`src/rtl/rs_corr_reader_if.sv`:
```
// rs_corr_reader_if
// Bundles the three input streams and the output stream of rs_corr_reader.
//   Status token : dec_valid, dec_fail (to reader), dec_ready (from reader)
//   Delay FIFO   : fifo_empty, fifo_data (to reader), fifo_pull (from reader)
//   Error stream : err_valid, err_val (to reader), err_ready (from reader)
//   Output       : m_valid, m_data, m_last, m_fail, m_nerr (from reader), m_ready (to reader)
// The master modport is the reader's view; slave is the environment's view.
interface rs_corr_reader_if #(
    parameter int DATA_WIDTH = 10,
    parameter int NERR_WIDTH = 5
);
    logic                  dec_valid;
    logic                  dec_fail;
    logic                  dec_ready;
    logic                  fifo_empty;
    logic [DATA_WIDTH-1:0] fifo_data;
    logic                  fifo_pull;
    logic                  err_valid;
    logic [DATA_WIDTH-1:0] err_val;
    logic                  err_ready;
    logic                  m_valid;
    logic [DATA_WIDTH-1:0] m_data;
    logic                  m_last;
    logic                  m_fail;
    logic [NERR_WIDTH-1:0] m_nerr;
    logic                  m_ready;

    modport master (
        input  dec_valid, dec_fail, fifo_empty, fifo_data, err_valid, err_val, m_ready,
        output dec_ready, fifo_pull, err_ready, m_valid, m_data, m_last, m_fail, m_nerr
    );

    modport slave (
        output dec_valid, dec_fail, fifo_empty, fifo_data, err_valid, err_val, m_ready,
        input  dec_ready, fifo_pull, err_ready, m_valid, m_data, m_last, m_fail, m_nerr
    );
endinterface

```
`src/rtl/rs_corr_reader.sv`:
```
// rs_corr_reader
// Consumer end of the decoder's codeword delay FIFO. Accepts one decode-status
// token per codeword, then pulls N_SYM symbols from the show-ahead FIFO in
// lock-step with the Chien/Forney error-magnitude stream, XOR-corrects them and
// emits them on a registered valid/ready output with last/fail/nerr sideband.
// Ports:
//   aclk    - clock
//   aresetn - asynchronous active-low reset
//   bus     - rs_corr_reader_if.master (token, FIFO, error and output streams)
module rs_corr_reader #(
    parameter int DATA_WIDTH = 10,
    parameter int N_SYM      = 544,
    parameter int CNT_WIDTH  = 10,
    parameter int NERR_WIDTH = 5
) (
    input  logic             aclk,
    input  logic             aresetn,
    rs_corr_reader_if.master bus
);
    typedef enum logic {
        IDLE   = 1'b0,
        STREAM = 1'b1
    } state_t;

    localparam logic [CNT_WIDTH-1:0] LAST_IDX = CNT_WIDTH'(N_SYM - 1);

    state_t                state_q, state_d;
    logic [CNT_WIDTH-1:0]  sym_cnt_q, sym_cnt_d;
    logic [NERR_WIDTH-1:0] nerr_cnt_q, nerr_cnt_d;
    logic                  fail_q, fail_d;
    logic                  m_valid_q, m_valid_d;
    logic [DATA_WIDTH-1:0] m_data_q, m_data_d;
    logic                  m_last_q, m_last_d;
    logic                  m_fail_q, m_fail_d;
    logic [NERR_WIDTH-1:0] m_nerr_q, m_nerr_d;

    logic out_free;
    logic fire;
    logic last_sym;
    logic tok_acc;
    logic sym_err;
    logic dec_ready_c;

    // Counter saturates at all-ones so a heavily corrupted word cannot wrap to a small count.
    function automatic logic [NERR_WIDTH-1:0] sat_inc(input logic [NERR_WIDTH-1:0] v);
        return (&v) ? v : v + NERR_WIDTH'(1);
    endfunction

    assign out_free = !m_valid_q || bus.m_ready;
    assign fire     = (state_q == STREAM) && !bus.fifo_empty && bus.err_valid && out_free;
    assign last_sym = (sym_cnt_q == LAST_IDX);
    assign tok_acc  = (state_q == IDLE) && bus.dec_valid;
    // Failed words pass through raw, so their error magnitudes never count as corrections.
    assign sym_err  = !fail_q && (bus.err_val != '0);

    // State register
    always_ff @(posedge aclk or negedge aresetn) begin
        if (!aresetn) begin
            state_q <= IDLE;
        end else begin
            state_q <= state_d;
        end
    end

    // Next-state logic
    always_comb begin
        state_d = state_q;
        case (state_q)
            IDLE:    if (bus.dec_valid) state_d = STREAM;
            STREAM:  if (fire && last_sym) state_d = IDLE;
            default: state_d = IDLE;
        endcase
    end

    // FSM outputs; FIFO and error stream always advance together on fire.
    always_comb begin
        dec_ready_c = (state_q == IDLE);
    end

    assign bus.dec_ready = dec_ready_c;
    assign bus.fifo_pull = fire;
    assign bus.err_ready = fire;

    always_comb begin
        sym_cnt_d  = sym_cnt_q;
        nerr_cnt_d = nerr_cnt_q;
        fail_d     = fail_q;
        m_valid_d  = m_valid_q;
        m_data_d   = m_data_q;
        m_last_d   = m_last_q;
        m_fail_d   = m_fail_q;
        m_nerr_d   = m_nerr_q;

        if (tok_acc) begin
            fail_d     = bus.dec_fail;
            sym_cnt_d  = '0;
            nerr_cnt_d = '0;
        end

        if (fire) begin
            m_valid_d  = 1'b1;
            m_data_d   = bus.fifo_data ^ (fail_q ? '0 : bus.err_val);
            m_fail_d   = fail_q;
            m_last_d   = last_sym;
            sym_cnt_d  = last_sym ? '0 : sym_cnt_q + CNT_WIDTH'(1);
            nerr_cnt_d = sym_err ? sat_inc(nerr_cnt_q) : nerr_cnt_q;
            m_nerr_d   = last_sym ? nerr_cnt_d : '0;
        end else if (bus.m_ready) begin
            // Output taken with nothing new to replace it; sideband may keep stale values.
            m_valid_d = 1'b0;
        end
    end

    // Stage boundary: fire -> registered output (1-cycle latency)
    always_ff @(posedge aclk or negedge aresetn) begin
        if (!aresetn) begin
            sym_cnt_q  <= '0;
            nerr_cnt_q <= '0;
            fail_q     <= 1'b0;
            m_valid_q  <= 1'b0;
            m_data_q   <= '0;
            m_last_q   <= 1'b0;
            m_fail_q   <= 1'b0;
            m_nerr_q   <= '0;
        end else begin
            sym_cnt_q  <= sym_cnt_d;
            nerr_cnt_q <= nerr_cnt_d;
            fail_q     <= fail_d;
            m_valid_q  <= m_valid_d;
            m_data_q   <= m_data_d;
            m_last_q   <= m_last_d;
            m_fail_q   <= m_fail_d;
            m_nerr_q   <= m_nerr_d;
        end
    end

    assign bus.m_valid = m_valid_q;
    assign bus.m_data  = m_data_q;
    assign bus.m_last  = m_last_q;
    assign bus.m_fail  = m_fail_q;
    assign bus.m_nerr  = m_nerr_q;
endmodule

```
`src/flat_wrapper.sv`:
```
// flat-port wrapper written by rule: the top's interface ports become plain ports
module rs_corr_reader_flat 
#(
    parameter int DATA_WIDTH = 10,
    parameter int N_SYM      = 544,
    parameter int CNT_WIDTH  = 10,
    parameter int NERR_WIDTH = 5
)
  (aclk, aresetn, bus_dec_valid, bus_dec_fail, bus_fifo_empty, bus_fifo_data, bus_err_valid, bus_err_val, bus_m_ready, bus_dec_ready, bus_fifo_pull, bus_err_ready, bus_m_valid, bus_m_data, bus_m_last, bus_m_fail, bus_m_nerr);
  rs_corr_reader_if #(.DATA_WIDTH(DATA_WIDTH), .NERR_WIDTH(NERR_WIDTH)) bus_i ();
  input  logic aclk;
  input  logic aresetn;
  input wire logic [$bits(bus_i.dec_valid)-1:0] bus_dec_valid;
  input wire logic [$bits(bus_i.dec_fail)-1:0] bus_dec_fail;
  input wire logic [$bits(bus_i.fifo_empty)-1:0] bus_fifo_empty;
  input wire logic [$bits(bus_i.fifo_data)-1:0] bus_fifo_data;
  input wire logic [$bits(bus_i.err_valid)-1:0] bus_err_valid;
  input wire logic [$bits(bus_i.err_val)-1:0] bus_err_val;
  input wire logic [$bits(bus_i.m_ready)-1:0] bus_m_ready;
  output wire logic [$bits(bus_i.dec_ready)-1:0] bus_dec_ready;
  output wire logic [$bits(bus_i.fifo_pull)-1:0] bus_fifo_pull;
  output wire logic [$bits(bus_i.err_ready)-1:0] bus_err_ready;
  output wire logic [$bits(bus_i.m_valid)-1:0] bus_m_valid;
  output wire logic [$bits(bus_i.m_data)-1:0] bus_m_data;
  output wire logic [$bits(bus_i.m_last)-1:0] bus_m_last;
  output wire logic [$bits(bus_i.m_fail)-1:0] bus_m_fail;
  output wire logic [$bits(bus_i.m_nerr)-1:0] bus_m_nerr;
  assign bus_i.dec_valid = bus_dec_valid;
  assign bus_i.dec_fail = bus_dec_fail;
  assign bus_i.fifo_empty = bus_fifo_empty;
  assign bus_i.fifo_data = bus_fifo_data;
  assign bus_i.err_valid = bus_err_valid;
  assign bus_i.err_val = bus_err_val;
  assign bus_i.m_ready = bus_m_ready;
  assign bus_dec_ready = bus_i.dec_ready;
  assign bus_fifo_pull = bus_i.fifo_pull;
  assign bus_err_ready = bus_i.err_ready;
  assign bus_m_valid = bus_i.m_valid;
  assign bus_m_data = bus_i.m_data;
  assign bus_m_last = bus_i.m_last;
  assign bus_m_fail = bus_i.m_fail;
  assign bus_m_nerr = bus_i.m_nerr;
  rs_corr_reader #(.DATA_WIDTH(DATA_WIDTH), .N_SYM(N_SYM), .CNT_WIDTH(CNT_WIDTH), .NERR_WIDTH(NERR_WIDTH)) u_core (.aclk(aclk), .aresetn(aresetn), .bus(bus_i));
endmodule
```
`config.mk`:
```
export PLATFORM = ihp-sg13g2
export DESIGN_NAME = rs_corr_reader_flat
export DESIGN_NICKNAME = d
export VERILOG_FILES = /design/src/rtl/rs_corr_reader_if.sv /design/src/rtl/rs_corr_reader.sv /design/src/flat_wrapper.sv
export SDC_FILE = /design/constraint.sdc
export NUM_CORES = 1
export LEC_CHECK = 0
export BUFFER_PORTS_ARGS = -buffer_cell sg13g2_buf_2
export CAP_MARGIN = 5
export CORE_UTILIZATION = 50
export DETAILED_ROUTE_END_ITERATION = 6
export GPL_ROUTABILITY_DRIVEN = 0
export PLACE_DENSITY = 0.73
export SLEW_MARGIN = 20
export SYNTH_ARGS = -nofsm -noshare
export SYNTH_HDL_FRONTEND = slang
export SYNTH_SLANG_ARGS = --single-unit
```
`constraint.sdc`:
```
create_clock -name aclk -period 1.5 [get_ports aclk]
set_clock_uncertainty 0.05 [all_clocks]
set_input_delay 0.15 -clock aclk [delete_from_list [all_inputs] [get_ports aclk]]
set_output_delay 0.15 -clock aclk [all_outputs]
set_load 0.02 [all_outputs]
```
Yosys cells after proc, flatten, opt, wreduce, memory -nomap -nowiden. Index checks and enable logic that the tools add are counted. W data, S select, Z words.

Register bits after elaboration: 35. Input bits: 27. Output and inout port bits: 21. Word-level logic and storage cells: 42.

$add $sub $neg: 2. Eq/ne operators: 1. Multiplexer cells: 14. Bitwise logic cells: 2. Reductions and logical operators: 14.

Operators with widths (number): $mux W10 (4); $mux W5 (5); $add A10 B1 Y10 const B (1); $eq A10 B10 Y1 const B (1); $reduce_bool A10 Y1 (1); $xor A10 B10 Y10 (1); $logic_and A1 B1 Y1 (6); $add A5 B1 Y5 const B (1); $reduce_and A5 Y1 (1); $mux W1 (4); $reduce_bool A2 Y1 (2); $logic_not A1 Y1 (3); $pmux W1 S2 (1); $logic_or A1 B1 Y1 (1); $not A1 Y1 (1).

Longest topological paths before layout. Gate-level depths: netlist of run 1.

Depth in word-level cells: 7. Mapped depth: 6. Gate-level depth less buffers: 6.

Worst setup path after synthesis of run 1. OpenSTA, ideal clock, no wires.

Kind: flip-flop to flip-flop. Start point: reg u_core.sym_cnt_q[1]. End point: reg u_core.m_nerr_q[1], in the netlist u_core.bus.m_nerr[1]. Setup time: 0.117 ns. Data arrival time: 1.040 ns. Required time: 1.333 ns. Setup slack: 0.293 ns. Stages on the path, launching flop included: 7. Path buffers: 1. Period minus slack after synthesis: 1.207 ns. Cells stage by stage: dfrbpq_1 -> and4_2 -> and2_2 -> buf_8 -> nand3_1 -> nor4_2 -> a21o_1.

Word-level cells in the longest chain between the ends: 2.

RTL lines: start, declared (line rs_corr_reader.sv:28) `logic [CNT_WIDTH-1:0] sym_cnt_q, sym_cnt_d;`; start signal, assigned (line rs_corr_reader.sv:126) `sym_cnt_q <= sym_cnt_d;`; $eq A10 B10 Y1 (line rs_corr_reader.sv:51) `assign last_sym = (sym_cnt_q == LAST_IDX);`; $mux W5 (line rs_corr_reader.sv:107) `m_nerr_d = last_sym ? nerr_cnt_d : '0;`; end signal, assigned (line rs_corr_reader.sv:133) `m_nerr_q <= m_nerr_d;`; end, declared (line rs_corr_reader.sv:35) `logic [NERR_WIDTH-1:0] m_nerr_q, m_nerr_d;`.

No other way between the ends. A chain may end at the register's enable or synchronous reset.

Worst setup path in the final report of run 1.
Start point: reg u_core.state_q. End point: out bus_err_ready.

Word-level cells in the longest chain between the ends: 3.

RTL lines: start, declared (line rs_corr_reader.sv:27) `state_t state_q, state_d;`; start signal, assigned (line rs_corr_reader.sv:61) `state_q <= state_d;`; $logic_and A1 B1 Y1 (3 in series) (line rs_corr_reader.sv:50) `assign fire = (state_q == STREAM) && !bus.fifo_empty && bus.err_valid && out_free;`; end, declared (line flat_wrapper.sv:22) `output wire logic [$bits(bus_i.err_ready)-1:0] bus_err_ready;`.

No other way between the ends.

==> impl_results.html, run 1 <==
<table>
<tr><th>Metric</th><th>Value</th></tr>
<tr><th colspan="2">STA</th></tr>
<tr><td>Post-route fraction of the period consumed by the critical path</td><td>between 80% and 90%</td></tr>
<tr><td>Accumulated negative setup slack</td><td>0 ns</td></tr>
<tr><td>Slew Limit Fails</td><td>0</td></tr>
<tr><td>Final setup slack of the worst path</td><td>~0.16 ns</td></tr>
<tr><td>Max-fanout violation count</td><td>0</td></tr>
<tr><td>Worst-margin pin slew</td><td>between 0.2 and 0.3 ns</td></tr>
<tr><td>Slew margin rel.</td><td>89.10%</td></tr>
<tr><td>Final critical delay including setup and external delays</td><td>between 1 and 1.5 ns</td></tr>
<tr><td>Endpoints failing hold</td><td>0</td></tr>
<tr><td>Unrepaired setup endpoints after global routing</td><td>no</td></tr>
<tr><td>Final number of setup-violating endpoints</td><td>0</td></tr>
<tr><td>Max Clk Rate</td><td>about 750 MHz</td></tr>
<tr><th colspan="2">Run</th></tr>
<tr><td>Max-Cap Viols</td><td>0</td></tr>
<tr><th colspan="2">Global route</th></tr>
<tr><td>Maximum number of pins on one net before global-route repair</td><td>9</td></tr>
<tr><td>Gr ovfl total</td><td>0</td></tr>
<tr><td>Initial antenna violation count</td><td>0</td></tr>
<tr><td>Global-route wire length before repair</td><td>9.655 mm</td></tr>
<tr><td>Total global-route track usage</td><td>between 6 and 7%</td></tr>
<tr><td>Number of global-route vias before repair</td><td>1614</td></tr>
<tr><th colspan="2">Logic synthesis</th></tr>
<tr><td>Most frequently used flop master after synthesis</td><td>dfrbpq_1</td></tr>
<tr><td>Sequential fraction of the synthesis area</td><td>between 50% and 60%</td></tr>
<tr><td>Synthesis-stage register bit count</td><td>35</td></tr>
<tr><td>Gate count of the mapped netlist</td><td>197</td></tr>
<tr><td>Post-Syn Nets</td><td>around 220</td></tr>
<tr><td>Library cell occupying the most area in the post-synthesis netlist</td><td>dfrbpq_1</td></tr>
<tr><td>Count leader, synth</td><td>dfrbpq_1</td></tr>
<tr><td>Proportion of netlist area held by the largest area contributor</td><td>around half</td></tr>
<tr><td>Most area-consuming cells after synthesis</td><td>dfrbpq_1 52%, o21ai_1 8.7%, nand2_1 4.6%</td></tr>
<tr><td>Mapped Avg Cell Area</td><td>16.87 um2</td></tr>
<tr><td>Total standard cell area after synthesis</td><td>between 0.003 and 0.004 mm2</td></tr>
<tr><td>Unique cell type count in the Yosys netlist</td><td>29</td></tr>
<tr><td>YS warnings</td><td>1</td></tr>
<tr><td>Cell types with the highest counts after synthesis</td><td>35 x dfrbpq_1, 32 x o21ai_1, 21 x nand2_1</td></tr>
<tr><th colspan="2">Die</th></tr>
<tr><td>Tap cells</td><td>0</td></tr>
<tr><td>Area of the die</td><td>approximately 0.014 mm2</td></tr>
<tr><td>Starting utilization of the core area</td><td>between 50% and 60%</td></tr>
<tr><td>Die outline width</td><td>roughly 120 um</td></tr>
<tr><td>Cell row count</td><td>21</td></tr>
<tr><td>Total core area</td><td>between 0.006 and 0.007 mm2</td></tr>
<tr><td>Die height</td><td>between 100 and 150 um</td></tr>
<tr><td>Total I/O pin count</td><td>48</td></tr>
<tr><th colspan="2">Clock network</th></tr>
<tr><td>Clock Tree Buf Depth</td><td>2</td></tr>
<tr><td>Clock insertion delay at the later pin of the skew report</td><td>0.22 ns</td></tr>
<tr><td>Cts-stage hold buffer count</td><td>0</td></tr>
<tr><td>Clk root buf</td><td>buf_4</td></tr>
<tr><td># H-tree levels</td><td>3</td></tr>
<tr><td>CTS tree</td><td>done</td></tr>
<tr><td>Number of clock buffers inserted by TritonCTS</td><td>9</td></tr>
<tr><td># clock sinks</td><td>35</td></tr>
<tr><td>Clock slew at the register clock pins of the worst setup and hold paths</td><td>approximately 0.040 ns</td></tr>
<tr><th colspan="2">Detailed routing</th></tr>
<tr><td>Residual antenna-violating net count after detailed routing</td><td>0</td></tr>
<tr><td>Overall via count from detail_route</td><td>approximately 1600</td></tr>
<tr><td>Drt initial violations</td><td>a little under 50</td></tr>
<tr><td>Routed Metal3 length</td><td>2.524 mm</td></tr>
<tr><td>Post-detailed-route DRC marker count</td><td>0</td></tr>
<tr><td>Average wire per standard cell</td><td>around 22 um</td></tr>
<tr><td>WL Metal4</td><td>57 um</td></tr>
<tr><td>Total wire length</td><td>around 6 mm</td></tr>
<tr><td>Number of vias per cell after detailed routing</td><td>5.700</td></tr>
<tr><td>Routed Metal2 length</td><td>3.428 mm</td></tr>
<tr><td>DR pass1 iterations</td><td>4</td></tr>
<tr><td>Highest routed layer</td><td>Metal4</td></tr>
<tr><th colspan="2">Placement</th></tr>
<tr><td>Detailed placer's ending HPWL</td><td>4.721 mm</td></tr>
<tr><td>Number of buffer cells added on primary ports</td><td>47</td></tr>
<tr><td>Post-Place Setup Slack</td><td>between 0.2 and 0.25 ns</td></tr>
<tr><th colspan="2">Power and ir drop</th></tr>
<tr><td>Pwr Total</td><td>2.520 mW</td></tr>
<tr><td>Power density over the cells</td><td>approximately 630 mW/mm2</td></tr>
<tr><td>Static leakage power</td><td>about 170 nW</td></tr>
<tr><td>Highest ir drop seen on vdd</td><td>6.883 mV</td></tr>
<tr><th colspan="2">Setup path</th></tr>
<tr><td>Worst Path Required</td><td>roughly 1.3 ns</td></tr>
<tr><td>Critical Path Fanout Max</td><td>8</td></tr>
<tr><td>Critical Path Start Type</td><td>flip-flop</td></tr>
<tr><td>Arrival time at the worst endpoint</td><td>about 1.1 ns</td></tr>
<tr><td>Worst setup path class</td><td>reg2out</td></tr>
<tr><td>Crit. End Element</td><td>output port</td></tr>
<tr><th colspan="2">Final layout</th></tr>
<tr><td>Fraction of layout cells with a size suffix above 1</td><td>a little under a quarter</td></tr>
<tr><td>Post-route core utilization</td><td>62.10%</td></tr>
<tr><td>Signed area change from the synthesized netlist to the final layout</td><td>20.31%</td></tr>
<tr><td>Antenna diodes</td><td>0</td></tr>
<tr><td>Post-layout net count</td><td>297</td></tr>
<tr><th colspan="2">Hold path</th></tr>
<tr><td>Class of the most critical hold timing path</td><td>in2reg</td></tr>
<tr><th colspan="2">Status</th></tr>
<tr><td>Outcome</td><td>finished clean</td></tr>
</table>
-- power breakdown --
| group | internal [mW] | switching, mW |
|---|---|---|
| combinational | 0.208 | 0.270 |
| sequential | 1.49 | 0.0956 |
| clock | 0.229 | 0.222 |
-- state kept, by name, summed over array words and instances, names as in the netlist --
signal and count:
u_core.bus.m_data 10, u_core.sym_cnt_q 10, u_core.bus.m_nerr 5, u_core.nerr_cnt_q 5, u_core.fail_q 1, u_core.bus.m_last 1, u_core.bus.m_valid 1, u_core.bus.m_fail 1
u_core.state_q 1
-- timing repair --
item / 4_1_cts / 5_1_grt
setup buffers: 0 / 1
resized for setup: 0 / 2
setup endpoints to repair: 0 / 2
-- metal layers --
metal,global-route usage (%),up-vias
Metal5,0,-
Metal3,9.534,18
Metal2,17.29,677
Metal4,0,0
Metal1,-,861
-- placed cells by master (no fill, tap or decap), types with 2 or more instances in the layout --
cell      synthesis  layout
inv_1             3       8
nand2b_1          5       5
buf_4             0       9
buf_1             5      23
xnor2_1          10      10
and4_1            4       4
buf_2             3      48
nand4_1           2       2
nand3b_1          3       3
dfrbpq_1         35      35
nand3_1          11      11
nor2b_1          15      15
nor3_1            4       4
mux2_1            4       4
a21o_1            4       4
o21ai_1          32      32
and2_1            4       4
and2_2            2       2
nor2_1           10      10
and3_1            3       3
nor4_1            3       3
nand2_1          21      21
a21oi_1           7       7
-- final cells by class --
type / instances / area [um2]
clock buffers: 9 / 130.6
clock inverters: 5 / 27.22
fillers: 345 / 2440
inverters: 4 / 34.47
multi-input cells: 149 / 1490
flip-flops and latches: 35 / 1715
repair buffers: 71 / 602.4
-- per-stage QoR --
| step | instance area [um2] | hold WS, ns | std cells |
|---|---|---|---|
| 2_1_floorplan | 3324 | 0.1970 | 197 |
| 3_3_place_gp | 3830 | 0.2211 | 258 |
| 3_5_place_dp | 3830 | 0.2262 | 258 |
| 4_1_cts | 3988 | 0.05577 | 272 |
| 5_1_grt | 3999 | 0.04631 | 273 |
| 6_report | 3999 | 0.06718 | 273 |
-- path summary, 6_finish.rpt --
path	startpoint	slack (ns)	to	cells after the start
max reg2reg	u_core.sym_cnt_q[1]	0.18	u_core.bus.m_nerr[1]	5
min in group asynchronous	aresetn	0.12	u_core.state_q	1
min reg2reg	u_core.bus.m_data[7]	0.23	u_core.bus.m_data[7]	2
max in group asynchronous	aresetn	0.98	u_core.bus.m_last	2
max	u_core.state_q	0.16	bus_err_ready	6
min	bus_dec_fail	0.07	u_core.fail_q	2
-- critical path, cell delays in order, from the launching register on --
cell	delay [ns]
dfrbpq_1	0.21
nand3b_1	0.11
or2_2	0.19
inv_8	0.04
buf_1	0.11
buf_2	0.14
buf_2	0.12
-- cells by family after synthesis --
kind of cell	after synthesis	synth area share, %
AO/OA/AOI/OAI	44	12.61
XOR/XNOR	11	4.803
flip-flops	35	51.58
buffers and inverters	13	3.657
multiplexers	4	2.183
AND/OR/NAND/NOR	90	25.16
(Power assumes the default switching activity.)
==> run 2: changes to the inputs <==
==> constraint.sdc (replaced) <==
create_clock -name aclk -period 1.5 [get_ports aclk]
set_clock_uncertainty 0.05 [all_clocks]
set_input_delay 0.075 -clock aclk [delete_from_list [all_inputs] [get_ports aclk]]
set_output_delay 0.075 -clock aclk [all_outputs]
set_load 0.02 [all_outputs]
==> impl_results.html, run 2 (synthesis gave the netlist of run 1 again) <==
<table>
<tr><th>Metric</th><th>Value</th></tr>
<tr><th colspan="2">Status</th></tr>
<tr><td>Outcome</td><td>finished clean (unchanged)</td></tr>
<tr><th colspan="2">Die</th></tr>
<tr><td>Total I/O pin count</td><td>48 (unchanged)</td></tr>
<tr><td>Cell row count</td><td>21 (unchanged)</td></tr>
<tr><td>Starting utilization of the core area</td><td>51.62% (unchanged)</td></tr>
<tr><td>Tap cells</td><td>0 (unchanged)</td></tr>
<tr><td>Die height</td><td>116.5 um (unchanged)</td></tr>
<tr><td>Total core area</td><td>0.006439 mm2 (unchanged)</td></tr>
<tr><td>Area of the die</td><td>0.01358 mm2 (unchanged)</td></tr>
<tr><td>Die outline width</td><td>116.5 um (unchanged)</td></tr>
<tr><th colspan="2">STA</th></tr>
<tr><td>Final number of setup-violating endpoints</td><td>0 (unchanged)</td></tr>
<tr><td>Max Clk Rate</td><td>761.0 MHz (was 748.8 MHz)</td></tr>
<tr><td>Max-fanout violation count</td><td>0 (unchanged)</td></tr>
<tr><td>Worst-margin pin slew</td><td>0.3038 ns (was 0.2734 ns)</td></tr>
<tr><td>Post-route fraction of the period consumed by the critical path</td><td>87.60% (was 89.03%)</td></tr>
<tr><td>Slew margin rel.</td><td>87.88% (was 89.10%)</td></tr>
<tr><td>Unrepaired setup endpoints after global routing</td><td>no (unchanged)</td></tr>
<tr><td>Final critical delay including setup and external delays</td><td>1.314 ns (was 1.335 ns)</td></tr>
<tr><td>Accumulated negative setup slack</td><td>0 ns (unchanged)</td></tr>
<tr><td>Endpoints failing hold</td><td>0 (unchanged)</td></tr>
<tr><td>Slew Limit Fails</td><td>0 (unchanged)</td></tr>
<tr><td>Hold Worst Slack</td><td>0.01306 ns (was 0.06718 ns)</td></tr>
<tr><th colspan="2">Power and ir drop</th></tr>
<tr><td>Pwr Total</td><td>2.507 mW (was 2.520 mW)</td></tr>
<tr><td>Highest ir drop seen on vdd</td><td>7.668 mV (was 6.883 mV)</td></tr>
<tr><td>Static leakage power</td><td>172.8 nW (was 172.6 nW)</td></tr>
<tr><td>Power density over the cells</td><td>630.2 mW/mm2 (about the same)</td></tr>
<tr><th colspan="2">Detailed routing</th></tr>
<tr><td>Drt initial violations</td><td>63 (was 49)</td></tr>
<tr><td>Total wire length</td><td>5.963 mm (was 6.010 mm)</td></tr>
<tr><td>DR pass1 iterations</td><td>4 (unchanged)</td></tr>
<tr><td>Average wire per standard cell</td><td>22.17 um (was 22.01 um)</td></tr>
<tr><td>Post-detailed-route DRC marker count</td><td>0 (unchanged)</td></tr>
<tr><td>Overall via count from detail_route</td><td>1538 (was 1556)</td></tr>
<tr><td>Number of vias per cell after detailed routing</td><td>5.717 (was 5.700)</td></tr>
<tr><td>Residual antenna-violating net count after detailed routing</td><td>0 (unchanged)</td></tr>
<tr><th colspan="2">Setup path</th></tr>
<tr><td>Arrival time at the worst endpoint</td><td>1.37 ns (was 1.14 ns)</td></tr>
<tr><td>Reg-to-reg critical path startpoint</td><td>u_core.sym_cnt_q[0] (was u_core.sym_cnt_q[1])</td></tr>
<tr><td>Worst Path Required</td><td>1.56 ns (was 1.30 ns)</td></tr>
<tr><td>Crit. End Element</td><td>flip-flop (was output port)</td></tr>
<tr><td>Slack of the worst reg-to-reg path</td><td>0.19 ns (was 0.18 ns)</td></tr>
<tr><td>Worst setup path class</td><td>reg2reg (was reg2out)</td></tr>
<tr><td>Critical Path Start Type</td><td>flip-flop (unchanged)</td></tr>
<tr><td>Critical path launch point</td><td>u_core.sym_cnt_q[0] (was u_core.state_q)</td></tr>
<tr><td>Critical Path Fanout Max</td><td>7 (was 8)</td></tr>
<tr><th colspan="2">Run</th></tr>
<tr><td>Max-Cap Viols</td><td>0 (unchanged)</td></tr>
<tr><th colspan="2">Final layout</th></tr>
<tr><td>Post-layout net count</td><td>293 (was 297)</td></tr>
<tr><td>Antenna diodes</td><td>0 (unchanged)</td></tr>
<tr><td>Signed area change from the synthesized netlist to the final layout</td><td>19.71% (was 20.31%)</td></tr>
<tr><td>Most frequent cells in the layout</td><td>48 x buf_2, 35 x dfrbpq_1, 32 x o21ai_1 (unchanged)</td></tr>
<tr><td>Most frequent standard cell in the layout excluding fill and tap cells</td><td>buf_2 (unchanged)</td></tr>
<tr><td>Fraction of layout cells with a size suffix above 1</td><td>23.42% (was 23.08%)</td></tr>
<tr><th colspan="2">Global route</th></tr>
<tr><td>Total global-route track usage</td><td>6.308% (was 6.443%)</td></tr>
<tr><td>Gr ovfl total</td><td>0 (unchanged)</td></tr>
<tr><td>Initial antenna violation count</td><td>0 (unchanged)</td></tr>
<tr><td>Maximum number of pins on one net before global-route repair</td><td>9 (unchanged)</td></tr>
<tr><td>Number of global-route vias before repair</td><td>1546 (was 1614)</td></tr>
<tr><td>Global-route wire length before repair</td><td>9.511 mm (was 9.655 mm)</td></tr>
<tr><th colspan="2">Clock network</th></tr>
<tr><td>Number of clock buffers inserted by TritonCTS</td><td>9 (unchanged)</td></tr>
<tr><td>Clock insertion delay at the later pin of the skew report</td><td>0.22 ns (about the same)</td></tr>
<tr><td>CTS tree</td><td>done (unchanged)</td></tr>
<tr><td>Clock Tree Buf Depth</td><td>2 (unchanged)</td></tr>
<tr><td># clock sinks</td><td>35 (unchanged)</td></tr>
<tr><td>Clock slew at the register clock pins of the worst setup and hold paths</td><td>0.04 ns (about the same)</td></tr>
<tr><td>Clk root buf</td><td>buf_4 (unchanged)</td></tr>
<tr><td># H-tree levels</td><td>3 (unchanged)</td></tr>
<tr><td># Post-CTS Setup Buffers</td><td>0 (unchanged)</td></tr>
<tr><th colspan="2">Placement</th></tr>
<tr><td>Number of buffer cells added on primary ports</td><td>47 (unchanged)</td></tr>
<tr><td>Detailed placer's ending HPWL</td><td>4.705 mm (was 4.721 mm)</td></tr>
<tr><th colspan="2">Hold path</th></tr>
<tr><td>Class of the most critical hold timing path</td><td>in2reg (unchanged)</td></tr>
<tr><td>Launch point of the worst hold path</td><td>bus_fifo_data[5] (was bus_dec_fail)</td></tr>
</table>
[run 2: final cells by class]
cell class	count	area, um2
clock buffer	9	130.6
clock inverter	5	27.22
fill	357	2460
inverter	4	34.47
multi-input combinational	149	1490
sequential	35	1715
timing repair buffer	67	582.4
[run 2: worst max-delay path, stage by stage (launching register included)]
cell and delay [ns]:
dfrbpq_1 0.24, and4_2 0.22, and2_2 0.15, nand3_1 0.25, nor4_2 0.19, a21o_1 0.10
[run 2: power breakdown]
part,internal [mW],switching [mW],total [mW]
Combinational,0.207,0.264,0.471
Sequential,1.49,0.101,1.60
Clock,0.229,0.211,0.441
[run 2: routing by layer]
metal	vias up	routed length, um	global-route usage (%)
Metal3	19	2401	8.912
Metal1	848	-	-
Metal2	671	3480	17.50
Metal4	0	81	0
Metal5	-	0	0
[run 2: stage by stage]
stage / std cells / util (%) / cell area (um2) / worst slack [ns]
final: 269 / 61.79 / 3979 / 0.1860
after detailed placement: 254 / 59.06 / 3803 / 0.1077
after global placement: 254 / 59.06 / 3803 / 0.1829
after global routing: 269 / 61.79 / 3979 / 0.08404
after CTS: 269 / 61.76 / 3977 / 0.09335
after floorplan: 197 / - / 3324 / 0.2932
[run 2: repair_timing]
action                                 CTS  global route
hold buffers                             1             0
gates resized for setup                  0             1
setup endpoints to repair                0             2
endpoints found under the hold margin    1             0
[run 2: path summary, 6_finish.rpt]
check / endpoint / cells after the start
hold reg to reg: u_core.bus.m_data[7] / 2
hold / removal: u_core.bus.m_data[5] / 3
setup reg to reg: u_core.bus.m_nerr[1] / 5
max in group asynchronous: u_core.fail_q / 3
min in group asynchronous: u_core.bus.m_nerr[3] / 1
setup / recovery: u_core.bus.m_nerr[1] / 5
==> run 3: changes to the inputs <==
CORE_UTILIZATION = 40   (was 50)
PLACE_DENSITY = 0.6   (was 0.73)
==> impl_results.html, run 3 (synthesis gave the netlist of run 1 again) <==
<table>
<tr><th>Metric</th><th>Value</th></tr>
<tr><th colspan="2">Status</th></tr>
<tr><td>Outcome</td><td>finished clean (unchanged)</td></tr>
<tr><th colspan="2">Power and ir drop</th></tr>
<tr><td>Combinational group share of total power</td><td>19.2% (was 18.8%)</td></tr>
<tr><td>Clock network power share</td><td>17.9% (was 17.6%)</td></tr>
<tr><td>Power density over the cells</td><td>623.9 mW/mm2 (was 630.2 mW/mm2)</td></tr>
<tr><td>Internal Pwr Total</td><td>1.941 mW (was 1.931 mW)</td></tr>
<tr><td>Static leakage power</td><td>258.7 nW (was 172.8 nW)</td></tr>
<tr><td>Highest ir drop seen on vdd</td><td>3.547 mV (was 7.668 mV)</td></tr>
<tr><td>Sequential share of power</td><td>62.9% (was 63.6%)</td></tr>
<tr><td>Switching Power</td><td>600.9 uW (was 575.8 uW)</td></tr>
<tr><td>Switch share</td><td>23.64% (was 22.96%)</td></tr>
<tr><th colspan="2">Clock network</th></tr>
<tr><td>Resized cells post-CTS</td><td>0 (unchanged)</td></tr>
<tr><td># H-tree levels</td><td>3 (unchanged)</td></tr>
<tr><td># Post-CTS Setup Buffers</td><td>0 (unchanged)</td></tr>
<tr><td>Clk root buf</td><td>buf_4 (unchanged)</td></tr>
<tr><td>CTS tree</td><td>done (unchanged)</td></tr>
<tr><td>Clock Tree Buf Depth</td><td>2 (unchanged)</td></tr>
<tr><td># clock sinks</td><td>35 (unchanged)</td></tr>
<tr><td>Cts-stage hold buffer count</td><td>7 (was 1)</td></tr>
<tr><td>Clock insertion delay at the later pin of the skew report</td><td>0.22 ns (about the same)</td></tr>
<tr><td>Number of clock buffers inserted by TritonCTS</td><td>9 (unchanged)</td></tr>
<tr><td>Clock slew at the register clock pins of the worst setup and hold paths</td><td>0.04 ns (about the same)</td></tr>
<tr><th colspan="2">Setup path</th></tr>
<tr><td>Reg-to-reg critical path startpoint</td><td>u_core.state_q (was u_core.sym_cnt_q[0])</td></tr>
<tr><td>Critical Path Start Type</td><td>input port (was flip-flop)</td></tr>
<tr><td>Reg2reg path depth</td><td>4 (was 5)</td></tr>
<tr><td>Most frequent cell on the critical path</td><td>dlygate4sd3_1</td></tr>
<tr><td>Critical path launch point</td><td>bus_err_valid (was u_core.sym_cnt_q[0])</td></tr>
<tr><td>Cell breakdown of the critical path</td><td>dlygate4sd3_1 &gt; buf_2 &gt; nand3b_1 &gt; dlygate4sd3_1 &gt; nand2b_1 &gt; dlygate4sd3_1 (was and4_2 &gt; and2_2 &gt; nand3_1 &gt; nor4_2 &gt; a21o_1)</td></tr>
<tr><td>Cell type of the slowest stage on the worst timing path</td><td>dlygate4sd3_1 (was nand3_1)</td></tr>
<tr><td>Crit. End Element</td><td>flip-flop (unchanged)</td></tr>
<tr><td>Arrival time at the worst endpoint</td><td>1.41 ns (was 1.37 ns)</td></tr>
<tr><td>Critical Path Fanout Max</td><td>2 (was 7)</td></tr>
<tr><td>End of the critical path</td><td>u_core.bus.m_valid (was u_core.bus.m_nerr[1])</td></tr>
<tr><td>Worst Path Required</td><td>1.56 ns (about the same)</td></tr>
<tr><td>Worst setup path class</td><td>in2reg (was reg2reg)</td></tr>
<tr><td>Slack of the worst reg-to-reg path</td><td>0.18 ns (was 0.19 ns)</td></tr>
<tr><td>CP max stage delay</td><td>0.42 ns (was 0.25 ns)</td></tr>
<tr><td>Worst reg2reg path endpoint</td><td>u_core.bus.m_valid (was u_core.bus.m_nerr[1])</td></tr>
<tr><th colspan="2">STA</th></tr>
<tr><td>Post-route fraction of the period consumed by the critical path</td><td>90.05% (was 87.60%)</td></tr>
<tr><td>Endpoints failing hold</td><td>0 (unchanged)</td></tr>
<tr><td>Accumulated negative setup slack</td><td>0 ns (unchanged)</td></tr>
<tr><td>Slew Limit Fails</td><td>0 (unchanged)</td></tr>
<tr><td>Worst-margin pin slew</td><td>0.2313 ns (was 0.3038 ns)</td></tr>
<tr><td>Final number of setup-violating endpoints</td><td>0 (unchanged)</td></tr>
<tr><td>Final critical delay including setup and external delays</td><td>1.351 ns (was 1.314 ns)</td></tr>
<tr><td>Unrepaired setup endpoints after global routing</td><td>no (unchanged)</td></tr>
<tr><td>Slew margin rel.</td><td>90.77% (was 87.88%)</td></tr>
<tr><td>Max Clk Rate</td><td>740.4 MHz (was 761.0 MHz)</td></tr>
<tr><td>Max-fanout violation count</td><td>0 (unchanged)</td></tr>
<tr><th colspan="2">Global route</th></tr>
<tr><td>Initial antenna violation count</td><td>0 (unchanged)</td></tr>
<tr><td>Global-route wire length before repair</td><td>10.35 mm (was 9.511 mm)</td></tr>
<tr><td>Maximum number of pins on one net before global-route repair</td><td>9 (unchanged)</td></tr>
<tr><td>Gr ovfl total</td><td>0 (unchanged)</td></tr>
<tr><td>Total global-route track usage</td><td>5.973% (was 6.308%)</td></tr>
<tr><td>Number of global-route vias before repair</td><td>1671 (was 1546)</td></tr>
<tr><th colspan="2">Final layout</th></tr>
<tr><td>Antenna diodes</td><td>0 (unchanged)</td></tr>
<tr><td>Signed area change from the synthesized netlist to the final layout</td><td>22.60% (was 19.71%)</td></tr>
<tr><td>Post-layout net count</td><td>299 (was 293)</td></tr>
<tr><td>Non-Filler Cell Area, Final</td><td>0.004075 mm2 (was 0.003979 mm2)</td></tr>
<tr><td>Most frequent cells in the layout</td><td>48 x buf_2, 35 x dfrbpq_1, 32 x o21ai_1 (unchanged)</td></tr>
<tr><td>Fillers</td><td>462 (was 357)</td></tr>
<tr><td>Fraction of layout cells with a size suffix above 1</td><td>22.55% (was 23.42%)</td></tr>
<tr><td>Most frequent standard cell in the layout excluding fill and tap cells</td><td>buf_2 (unchanged)</td></tr>
<tr><th colspan="2">Die</th></tr>
<tr><td>Total I/O pin count</td><td>48 (unchanged)</td></tr>
<tr><td>Die outline width</td><td>126.2 um (was 116.5 um)</td></tr>
<tr><td>Die height</td><td>126.2 um (was 116.5 um)</td></tr>
<tr><td>Cell row count</td><td>23 (was 21)</td></tr>
<tr><td>Total core area</td><td>0.007887 mm2 (was 0.006439 mm2)</td></tr>
<tr><td>Area of the die</td><td>0.01592 mm2 (was 0.01358 mm2)</td></tr>
<tr><td>Starting utilization of the core area</td><td>42.14% (was 51.62%)</td></tr>
<tr><td>Tap cells</td><td>0 (unchanged)</td></tr>
<tr><th colspan="2">Detailed routing</th></tr>
<tr><td>DR pass1 iterations</td><td>4 (unchanged)</td></tr>
<tr><td>Drt initial violations</td><td>45 (was 63)</td></tr>
<tr><td>Number of vias per cell after detailed routing</td><td>5.713 (was 5.717)</td></tr>
<tr><td>Post-detailed-route DRC marker count</td><td>0 (unchanged)</td></tr>
<tr><td>Total wire length</td><td>6.437 mm (was 5.963 mm)</td></tr>
<tr><td>Overall via count from detail_route</td><td>1571 (was 1538)</td></tr>
<tr><td>Average wire per standard cell</td><td>23.41 um (was 22.17 um)</td></tr>
<tr><td>Residual antenna-violating net count after detailed routing</td><td>0 (unchanged)</td></tr>
<tr><th colspan="2">Placement</th></tr>
<tr><td>Number of buffer cells added on primary ports</td><td>47 (unchanged)</td></tr>
<tr><td>Cell area after placement</td><td>0.003803 mm2 (unchanged)</td></tr>
<tr><td>Detailed placer's ending HPWL</td><td>4.857 mm (was 4.705 mm)</td></tr>
<tr><th colspan="2">Run</th></tr>
<tr><td>Max-Cap Viols</td><td>0 (unchanged)</td></tr>
<tr><th colspan="2">Hold path</th></tr>
<tr><td>Class of the most critical hold timing path</td><td>in2reg (unchanged)</td></tr>
</table>
==> run 3: metal layers <==
metal	routed length, um	share of wire [%]	global-route usage [%]
Metal5	0	0	0
Metal4	86	1.3	0.05986
Metal3	2805	44	9.505
Metal2	3545	55	15.00
==> run 3: worst max-delay path, delay by kind of cell <==
| family | cells | cell delay, ns |
|---|---|---|
| buf+inv | 4 | 1.18 |
| simple gates | 2 | 0.15 |
==> run 3: power by group through the flow <==
stage / registers (mW) / logic, mW / clock network (mW)
detailed placement: 1.61 / 0.477 / 0
CTS: 1.60 / 0.492 / 0.473
global route: 1.62 / 0.540 / 0.515
floorplan: 1.64 / 0.244 / 0
finish: 1.60 / 0.488 / 0.456
global placement: 1.61 / 0.472 / 0
==> run 3: area by class of cell <==
| cell class | instances | area [um2] | area share, % |
|---|---|---|---|
| sequential | 35 | 1715 | 42.07 |
| multi-input combinational | 149 | 1488 | 36.51 |
| timing repair buffer | 73 | 680.4 | 16.70 |
| clock buffer | 9 | 130.6 | 3.206 |
| inverter | 4 | 34.47 | 0.8459 |
| clock inverter | 5 | 27.22 | 0.6679 |
==> run 3: how the worst min path moves through the flow <==
stage / from / end / slack [ns] / depth (start not counted)
2_1_floorplan: aresetn / u_core.bus.m_data[0] / 0.12 / 0
3_5_place_dp: bus_err_valid / u_core.bus.m_valid / 0.22 / 3
6_report: bus_fifo_data[6] / u_core.bus.m_data[6] / 0.01 / 3
5_1_grt: bus_fifo_data[1] / u_core.bus.m_data[1] / 0.001 / 3
4_1_cts: bus_fifo_data[6] / u_core.bus.m_data[6] / 0.0004 / 3
3_3_place_gp: bus_err_valid / u_core.bus.m_valid / 0.21 / 3
==> run 3: stage by stage <==
stage	hold WS, ns	utilization, %	setup slack (ns)	cells	power, mW
floorplan	0.1220	-	0.2932	197	1.886
global placement	0.2138	48.22	0.2421	254	2.079
detailed placement	0.2232	48.22	0.2138	254	2.090
CTS	0.0003852	51.67	0.2014	275	2.563
global route	0.001165	51.67	0.08896	275	2.671
finish	0.01409	51.67	0.1493	275	2.543
